File: src/rtl/fifo_wr_arbiter.sv
// fifo_wr_arbiter
//   Round-robin write-side arbiter that shares one FIFO write port between
//   NUM_REQ producers. One requester owns the port at a time for a burst of at
//   most MAX_BURST beats. A burst ends on the owner's req_last or on the burst
//   cap. No write is ever issued while fifo_full is high.
//
//   Optional feature: define FIFO_WR_ARB_WDOG_EN to compile in a stall
//   watchdog. It force-releases a grant after WDOG_CYCLES consecutive cycles
//   in which the owner has no valid beat. Without the macro, a stalled grant
//   holds indefinitely and wdog_abort is constant 0.
//
// Ports
//   clk           clock, rising edge
//   rstN          asynchronous active-low reset
//   req_valid     per-requester beat available
//   req_last      per-requester final beat of burst
//   req_data      packed requester data, requester i at [i*DATA_W +: DATA_W]
//   req_ready     per-requester beat accepted this cycle (combinational)
//   fifo_full     FIFO full flag (must be registered inside the FIFO)
//   fifo_wr_en    FIFO write strobe (combinational)
//   fifo_wr_data  FIFO write data (combinational, 0 while idle)
//   grant_id      current owner index
//   busy          high while a grant is active
//   wdog_abort    one-cycle pulse on a watchdog release

module fifo_wr_arbiter #(
    parameter int NUM_REQ     = 4,
    parameter int DATA_W      = 8,
    parameter int MAX_BURST   = 4,
    parameter int WDOG_CYCLES = 8
) (
    input  logic                        clk,
    input  logic                        rstN,
    input  logic [NUM_REQ-1:0]          req_valid,
    input  logic [NUM_REQ-1:0]          req_last,
    input  logic [NUM_REQ*DATA_W-1:0]   req_data,
    output logic [NUM_REQ-1:0]          req_ready,
    input  logic                        fifo_full,
    output logic                        fifo_wr_en,
    output logic [DATA_W-1:0]           fifo_wr_data,
    output logic [$clog2(NUM_REQ)-1:0]  grant_id,
    output logic                        busy,
    output logic                        wdog_abort
);

    localparam int ID_W = $clog2(NUM_REQ);
    localparam int BC_W = $clog2(MAX_BURST) + 1;

    typedef enum logic {
        IDLE,
        GRANT
    } state_t;

    state_t            state;
    logic [ID_W-1:0]   rr_ptr;
    logic [BC_W-1:0]   beat_cnt;

    logic              in_grant;
    logic              owner_valid;
    logic              owner_last;
    logic [DATA_W-1:0] owner_data;
    logic              xfer;
    logic              burst_cap;
    logic              pick_found;
    logic [ID_W-1:0]   pick_id;
    logic [ID_W-1:0]   scan_idx;

    assign in_grant = (state == GRANT);
    assign busy     = in_grant;

    // Select the owner's valid/last/data without variable-width indexing.
    always_comb begin
        owner_valid = 1'b0;
        owner_last  = 1'b0;
        owner_data  = '0;
        for (int unsigned i = 0; i < NUM_REQ; i++) begin
            if (grant_id == ID_W'(i)) begin
                owner_valid = req_valid[i];
                owner_last  = req_last[i];
                owner_data  = req_data[i*DATA_W +: DATA_W];
            end
        end
    end

    assign xfer      = in_grant & owner_valid & ~fifo_full;
    assign burst_cap = (beat_cnt == BC_W'(MAX_BURST - 1));

    always_comb begin
        req_ready = '0;
        for (int unsigned i = 0; i < NUM_REQ; i++) begin
            req_ready[i] = in_grant & (grant_id == ID_W'(i)) & ~fifo_full;
        end
    end

    assign fifo_wr_en   = xfer;
    assign fifo_wr_data = in_grant ? owner_data : '0;

    // Round-robin scan: first valid requester starting just after rr_ptr.
    always_comb begin
        pick_found = 1'b0;
        pick_id    = '0;
        scan_idx   = '0;
        for (int unsigned k = 1; k <= NUM_REQ; k++) begin
            scan_idx = ID_W'((32'(rr_ptr) + k) % NUM_REQ);
            if (!pick_found && req_valid[scan_idx]) begin
                pick_found = 1'b1;
                pick_id    = scan_idx;
            end
        end
    end

`ifdef FIFO_WR_ARB_WDOG_EN
    localparam int SC_W = $clog2(WDOG_CYCLES + 1);

    logic [SC_W-1:0] stall_cnt;
    logic            wdog_pulse;

    assign wdog_abort = wdog_pulse;
`else
    // WDOG_CYCLES has no effect in this build; the expression is constant 0.
    assign wdog_abort = (WDOG_CYCLES < 0);
`endif

    always_ff @(posedge clk or negedge rstN) begin
        if (!rstN) begin
            state    <= IDLE;
            rr_ptr   <= ID_W'(NUM_REQ - 1);
            beat_cnt <= '0;
            grant_id <= '0;
`ifdef FIFO_WR_ARB_WDOG_EN
            stall_cnt  <= '0;
            wdog_pulse <= 1'b0;
`endif
        end else begin
`ifdef FIFO_WR_ARB_WDOG_EN
            wdog_pulse <= 1'b0;
`endif
            case (state)
                IDLE: begin
                    if (pick_found) begin
                        state    <= GRANT;
                        grant_id <= pick_id;
                        beat_cnt <= '0;
`ifdef FIFO_WR_ARB_WDOG_EN
                        stall_cnt <= '0;
`endif
                    end
                end
                GRANT: begin
                    if (xfer) begin
                        beat_cnt <= beat_cnt + 1'b1;
                        // Last and cap on the same beat still release only once.
                        if (owner_last || burst_cap) begin
                            state  <= IDLE;
                            rr_ptr <= grant_id;
                        end
                    end
`ifdef FIFO_WR_ARB_WDOG_EN
                    // Owner-valid cycles (including those blocked by full) reset the count.
                    if (owner_valid) begin
                        stall_cnt <= '0;
                    end else if (stall_cnt == SC_W'(WDOG_CYCLES - 1)) begin
                        state      <= IDLE;
                        rr_ptr     <= grant_id;
                        stall_cnt  <= '0;
                        wdog_pulse <= 1'b1;
                    end else begin
                        stall_cnt <= stall_cnt + 1'b1;
                    end
`endif
                end
                default: state <= IDLE;
            endcase
        end
    end

endmodule

File: config.mk
export PLATFORM = ihp-sg13g2
export DESIGN_NAME = fifo_wr_arbiter
export DESIGN_NICKNAME = d
export VERILOG_FILES = /design/src/rtl/fifo_wr_arbiter.sv
export SDC_FILE = /design/constraint.sdc
export NUM_CORES = 1
export LEC_CHECK = 0
export ABC_AREA = 0
export BUFFER_PORTS_ARGS = -buffer_cell sg13g2_buf_2
export CAP_MARGIN = 30
export CORE_AREA = 18 18 81 84
export DETAILED_ROUTE_END_ITERATION = 10
export DIE_AREA = 0 0 99 102
export GPL_TIMING_DRIVEN = 0
export HOLD_SLACK_MARGIN = 0.1
export PLACE_DENSITY = 0.71
export SLEW_MARGIN = 20
export SYNTH_ARGS = -nofsm -noshare
export SYNTH_HDL_FRONTEND = slang
export SYNTH_SLANG_ARGS = --single-unit
File: constraint.sdc
create_clock -name clk -period 1 [get_ports clk]
set_clock_uncertainty 0.2 [all_clocks]
set_input_delay 0.15 -clock clk [delete_from_list [all_inputs] [get_ports clk]]
set_output_delay 0.15 -clock clk [all_outputs]
set_load 0.05 [all_outputs]
# After elaboration in Yosys (flattened, before gate mapping)
# Cells that the tools add are included.
dict set report totals {
  register_bits 8
  input_bits 43
  out_inout_bits 17
}
dict set report classes {
  addsub 5
  magnitude_cmp 4
  n_eq_ne 6
  n_mux 36
  bitwise 12
  n_reduce_logical 11
}
# operator n
set op_table {}
lappend op_table {{8-bit two-way mux} 5}
lappend op_table {{1-bit two-way mux} 19}
lappend op_table {{2-bit by 3-bit < comparator with 1-bit output (second input constant)} 4}
lappend op_table {{1-bit bitwise AND} 10}
lappend op_table {{1-bit binary-select mux with 2-bit select} 4}
lappend op_table {{2-bit two-way mux} 4}
lappend op_table {{3-bit two-way mux} 2}
lappend op_table {{3-bit one-hot mux with 2 select lines} 1}
lappend op_table {{2-bit by 1-bit adder with 2-bit output (second input constant)} 2}
lappend op_table {{2-bit adder (second input constant)} 2}
lappend op_table {{2-bit equality test (second input constant)} 2}
lappend op_table {{2-bit inequality test (second input constant)} 2}
lappend op_table {{2-bit AND reduction} 2}
lappend op_table {{3-bit by 1-bit adder with 3-bit output (second input constant)} 1}
lappend op_table {{3-bit by 2-bit equality test with 1-bit output (second input constant)} 1}
lappend op_table {{1-bit logical AND} 3}
lappend op_table {{1-bit zero test} 3}
lappend op_table {{3-bit AND reduction} 1}
lappend op_table {{2-bit by 1-bit equality test with 1-bit output (second input constant)} 1}
lappend op_table {{2-bit zero test} 1}
lappend op_table {{1-bit NOT} 2}
lappend op_table {{1-bit one-hot mux with 2 select lines} 1}
lappend op_table {{1-bit logical OR} 1}

# Logic depth before layout (Yosys ltp)
# Gate-level depths: netlist of the first run.
dict set report logic_depth {
  ltp_word 15
  mapped_depth 5
  ltp_nobuf 4
}

# Worst setup path after synthesis of the first run
# No wires, ideal clock.
dict set report synth_timing {
  path_kind {register to output}
  startpoint {reg grant_id[0]}
  endpoint {out req_ready[1]}
  arrival_ps 1246
  t_required_ps 650
  slack_ps -596
  stages_incl_launch_ff 5
  path_buffers 2
  path_cell_list {dfrbpq_1 -> buf_8 -> buf_1 -> inv_1 -> nor3_1}
}
dict set report synth_between {
  elab_chain_len 3
}
# element line
set synth_rtl {}
lappend synth_rtl {{from (decl)} 41} ;# output logic [$clog2(NUM_REQ)-1:0] grant_id,
lappend synth_rtl {{from (signal assigned)} 142} ;# grant_id <= pick_id;
lappend synth_rtl {{2-bit by 1-bit equality test with 1-bit output} 91} ;# req_ready[i] = in_grant & (grant_id == ID_W'(i)) & ~fifo_full;
lappend synth_rtl {{1-bit bitwise AND (2 in series)} 91}
lappend synth_rtl {{to (decl)} 37} ;# output logic [NUM_REQ-1:0] req_ready,
# No other way between the ends.

# Final worst setup path of the first run
dict set report layout_timing {
  startpoint {reg grant_id[0]}
  endpoint {reg rr_ptr[0]}
}
dict set report layout_between {
  elab_chain_len 8
  word_cells_on_any_way 16
  classes_between {eq/ne: 3; mux: 8; bitwise: 2; reduce/logical: 3}
}
# element line
set layout_rtl {}
lappend layout_rtl {{2-bit zero test} 77} ;# if (grant_id == ID_W'(i)) begin
lappend layout_rtl {{1-bit two-way mux (4 in series)} 77}
lappend layout_rtl {{1-bit bitwise AND (2 in series)} 85} ;# assign xfer = in_grant & owner_valid & ~fifo_full;
lappend layout_rtl {{3-bit AND reduction (no source line)} --}
lappend layout_rtl {{to (signal assigned)} 127} ;# rr_ptr <= ID_W'(NUM_REQ - 1);
lappend layout_rtl {{to (signal assigned)} 155} ;# rr_ptr <= grant_id;
lappend layout_rtl {{to (decl)} 55} ;# logic [ID_W-1:0] rr_ptr;
# Several ways; a longest one is shown, not always the timed one.
# A chain may end at the register's enable or synchronous reset.

==> metrics, run 1 <==
outcome=finished, violations left; failing checks=setup timing; nets=206; n_diodes=0; placed instance count=140; CP Max Fanout=5; Tapcells=0; share of cells above drive strength 1=0.611; max-fanout violation count=0; most common cell after layout, fill and taps aside=buf_2; Detail Placement HPWL=3330 um; H-tree levels=1; final setup violation count=20; final setup margin=-288 ps; Top Usage Layer GRT=Metal2; Clk Latency, worst-skew pair=150 ps; pwr dens=1420 nW/um^2; routed len/inst=27.1 um; FMAX=777 MHz; Rows=17; Avg Cell Area, Syn=approximately 18 um^2; grt Metal2 use=0.170; Max Slew Vio Count=0; routed wl Metal3=1540 um; post-place setup slack=-495 ps; first-pass GRT wire length=6230 um; area added between synthesis and finish=90.0%; clock period minus worst slack=about 1300 ps; Hold Crit Class=flip-flop to flip-flop; Worst setup SP type=flip-flop; IO Count=60; Area contributors post-synth=dfrbpq_1 28%, mux4_1 28%, mux2_1 6.6%; DIE AREA=between 10000 and 15000 um^2; critical path class=flip-flop to flip-flop; CTS sink count=8; CTS max path bufs=2; worst slew pin tran=roughly 190 ps; fin util=0.655; period utilization=1.29; Metal4 global-route usage=0; Initial Util=0.345; slew margin rel.=0.922; unrepaired setup endpoints after global routing=yes; CTS tree=done; Register Area=399 um^2; commonest cells after routing, fill and taps aside=52 x buf_2, 20 x buf_8, 11 x buf_1; antenna violations before repair=0; Layout Cells excl Fill=between 150 and 200; Maximum Capacitance Violations=0; clk slew on worst S/H paths=50 ps; drt first pass iters=4; Syn. warnings=1; post-synth cell types=26; Detail Route Antenna Nets=0; Synth Instances=79; Seq/Total Area, Yosys=0.283; total track usage=0.0575; VDD IR-drop max=3.94 mV; Num CTS Buffers=3; wire length on Metal4=about 53 um; Die Span Y=approximately 100 um; Leakage Power=between 100 and 150 nW; die width=99 um; mapped cell area=1380 um^2; Congestion Overflow GR=0; total core area=4010 um^2; vias per cell=5.41; Worst setup EP type=flip-flop; DRT Wirelength=4400 um; Seq cells post-synth=8; # fillers=192; I/O Buffers=58; CP arrival=1120 ps; vias=roughly 880; post-synth top area share=0.283; vias in the first global route=roughly 860; RD Place Congestion=0.494; Syn Nets=122; area of the multi-input gates=947 um^2; root buf cell=buf_2; Critical Path RT=830 ps; largest net degree at the start of global routing=9; Hold Fails Final Rpt=0; wl on Metal2=2800 um; Metal3 Use GR=0.0706; post-synth top area cell=dfrbpq_1; initial DRC count=36; DRC=0
kinds of logic after synthesis:
kind of cell,Yosys count,synth area share
and+or+nand+nor,33,0.223
muxes,15,0.341
buffers and inverters,12,0.0735
AOI/OAI and AO/OA,10,0.0735
DFF,8,0.283
other,1,0.00525
state kept, by name (all words and copies together), names as in the netlist:
| name | cells |
|---|---|
| busy | 1 |
| grant_id | 2 |
| rr_ptr | 2 |
| beat_cnt | 3 |
report_power, final:
part,switching (W),internal [W]
Combinational,0.00118,0.00166
Sequential,0.000101,0.000659
Clock,0.0000655,0.0000704
synthesized netlist by cell type (all sizes together):
cell,n
a22oi,1
inv,6
tielo,1
nor3,4
o21ai,3
nor2b,2
nor2,2
dfrbpq,8
and3,1
nand3b,2
nand2,3
a21oi,5
and2,8
mux2,5
mux4,10
nor4,2
nand3,3
buf,6
or2,2
nand2b,4
a21o,1
per-stage QoR:
stage	total power, W	cell area (um^2)	hold WS [ps]	TNS (ps)
6_report	0.00373	2630	130	-4520
5_1_grt	0.00388	2630	132	-5440
4_1_cts	0.00350	2480	111	-5010
3_5_place_dp	0.00278	2050	102	-5500
3_3_place_gp	0.00273	2030	92.3	-2160
2_1_floorplan	0.00233	1500	47.0	-2900
worst max-delay path, cell delays in order (launching register included):
cell,delay (ps)
dfrbpq_2,200
buf_8,80
mux4_1,220
nand2_2,100
buf_8,100
a21oi_2,100
mux2_1,180
final cells by class:
type                    count  share of cell area
plain buffers               5              0.0470
clock buffers               4              0.0131
inverters                   6              0.0138
multi-input cells          58               0.360
flip-flops and latches      8               0.152
tie cells                   1             0.00276
repair buffers             80               0.411
routing by layer:
layer / share of wire / vias up
Metal4: 0.012 / 0
Metal3: 0.35 / 15
Metal5: 0 / -
Metal1: - / 469
Metal2: 0.64 / 392
repair_timing:
item,in CTS,in global routing
setup endpoints to repair,21,22
gates cloned,0,0
setup buffers,10,8
hold endpoints to repair,10,0
pin swaps,3,7
gates resized for setup,36,17
hold buffers,2,0
final timing paths:
| path | cells past startpoint | to | slack (ps) | from |
|---|---|---|---|---|
| min | 2 | beat_cnt[2] | 130 | beat_cnt[2] |
| max | 6 | rr_ptr[0] | -290 | grant_id[0] |
| min reg2reg | 2 | beat_cnt[2] | 130 | beat_cnt[2] |
| min in group asynchronous | 2 | busy | 420 | rstN |
| max reg2reg | 6 | rr_ptr[0] | -290 | grant_id[0] |
| max in group asynchronous | 2 | rr_ptr[0] | 160 | rstN |
Power figures use the tool's default switching activity.
==> inputs of run 2 (changes only) <==
--- a/config.mk
+++ b/config.mk
@@ -11,7 +11,7 @@
 export CORE_AREA = 18 18 81 84
 export DETAILED_ROUTE_END_ITERATION = 10
 export DIE_AREA = 0 0 99 102
-export GPL_TIMING_DRIVEN = 0
+export GPL_TIMING_DRIVEN = 1
 export HOLD_SLACK_MARGIN = 0.1
 export PLACE_DENSITY = 0.71
 export SLEW_MARGIN = 20
==> metrics, run 2 (synthesis results as in run 1) <==
routed len/inst=26.8 um; worst slew pin tran=roughly 160 ps; VDD IR-drop max=between 10 and 15 mV; crit-path leading delay family=flip-flops; max FFs per register=3; final setup violation count=22; Hold Fails Final Rpt=0; Detail Route Antenna Nets=0; Initial Util=0.345; critical path, cell by cell=buf_8, mux4_1, and2_2, buf_8; Num CTS Buffers=3; Clk Latency, worst-skew pair=150 ps; commonest cells after routing, fill and taps aside=49 x buf_2, 21 x buf_1, 18 x buf_8; final setup margin=-223 ps; outcome=finished, violations left; clock period minus worst slack=1220 ps; total core area=between 4000 and 5000 um^2; most common cell after layout, fill and taps aside=buf_2; IO Count=60; CTS sink count=8; Hold Crit Class=input port to flip-flop; initial DRC count=30; top flop regs=beat_cnt (3), grant_id (2), rr_ptr (2); DIE AREA=10100 um^2; share of cells above drive strength 1=0.560; clk slew on worst S/H paths=50 ps; Maximum Capacitance Violations=0; critical path class=flip-flop to primary output; DRC=0; n_diodes=0; antenna violations before repair=0; vias in the first global route=slightly below 1000; I/O Buffers=58; placed instance count=152; FMAX=a little over 800 MHz; drt first pass iters=4; Tapcells=0; Worst setup EP type=primary output; RD Place Congestion=a little under 0.5; CP peak stage delay=220 ps; TNS Setup=-3450 ps; Max Slew Vio Count=0; Congestion Overflow GR=0; reg2reg setup slack=-210 ps; CTS tree=done; nets=210; max-fanout violation count=0; Layout Cells excl Fill=around 170; CTS max path bufs=2; Worst path most repeated cell=buf_8; root buf cell=buf_2; Detail Placement HPWL=3690 um; Biggest register=beat_cnt; largest net degree at the start of global routing=9; vias per cell=approximately 5.6; Critical Path RT=around 650 ps; Worst setup SP type=flip-flop; Rows=17; failing checks=setup timing; CP Max Fanout=7; slowest stage cell, crit path=dfrbpq_2; DRT Wirelength=4460 um; unrepaired setup endpoints after global routing=yes; crit path buf inv count=2; die width=99 um; vias=928; area added between synthesis and finish=81.8%; period utilization=1.22; Die Span Y=102 um; slew margin rel.=0.935; H-tree levels=1; Total Power=between 0.003 and 0.004 W; first-pass GRT wire length=just under 7000 um; pwr dens=1400 nW/um^2; total track usage=0.0617; CP arrival=between 800 and 900 ps; Leakage Power=118 nW
[run 2: changes by cell type in the layout (fill, tap and decap cells not counted), moves of 2 or more]
| cell | before | now |
|---|---|---|
| buf_1 | 11 | 21 |
| buf_16 | 4 | 1 |
| buf_2 | 52 | 49 |
| buf_4 | 0 | 3 |
| buf_8 | 20 | 18 |
| inv_1 | 4 | 2 |
[run 2: repair_timing]
item,in CTS,in global routing
cloned,0,0
endpoints found under the hold margin,8,0
endpoints found under the setup margin,23,24
hold buffers,1,0
pin swaps,5,4
gates resized for setup,43,6
setup buffers,9,3
[run 2: final cells by class]
class	count	area [um^2]
Tie cell	1	7.26
Fill cell	216	1500
Clock buffer	4	34.5
Sequential cell	8	397
Timing Repair Buffer	89	1090
Inverter	6	50.8
Multi-Input combinational cell	58	931
[run 2: path summary, 6_finish.rpt]
path                             startpoint               to  cells past startpoint
worst max-delay path            grant_id[1]  fifo_wr_data[6]                      4
worst min-delay path              fifo_full      beat_cnt[1]                      4
worst max register to register  grant_id[0]        rr_ptr[0]                      5
max in group asynchronous              rstN      grant_id[1]                      2
worst min register to register  beat_cnt[2]      beat_cnt[2]                      2
min in group asynchronous              rstN        rr_ptr[0]                      2
[run 2: where the power goes]
group / total, W / internal, W / switching, W
combinational: 0.00262 / 0.00148 / 0.00114
clock: 0.000139 / 0.0000704 / 0.0000687
sequential: 0.000762 / 0.000655 / 0.000107
[run 2: metrics by stage]
stage          setup slack, ps  instance area [um^2]  hold WS, ps  utilization
2_1_floorplan             -235                  1500         47.0            -
3_3_place_gp              -108                  2080         95.9        0.520
3_5_place_dp              -144                  2080          129        0.520
4_1_cts                   -221                  2470          113        0.617
5_1_grt                   -267                  2510          133        0.627
6_report                  -223                  2510          119        0.627
[run 2: per-layer routing]
layer | wire length [um] | part of all wire | track usage
Metal2 | 2900 | 0.65 | 0.186
Metal5 | 0 | 0 | 0
Metal4 | 81 | 0.018 | 0
Metal3 | 1470 | 0.33 | 0.0732
[run 2: worst reg2reg max path: stages, from the launching register on]
cell	delay, ps
dfrbpq_2	220
mux4_1	230
nand2_2	80
buf_2	100
a21oi_2	90
mux2_1	180
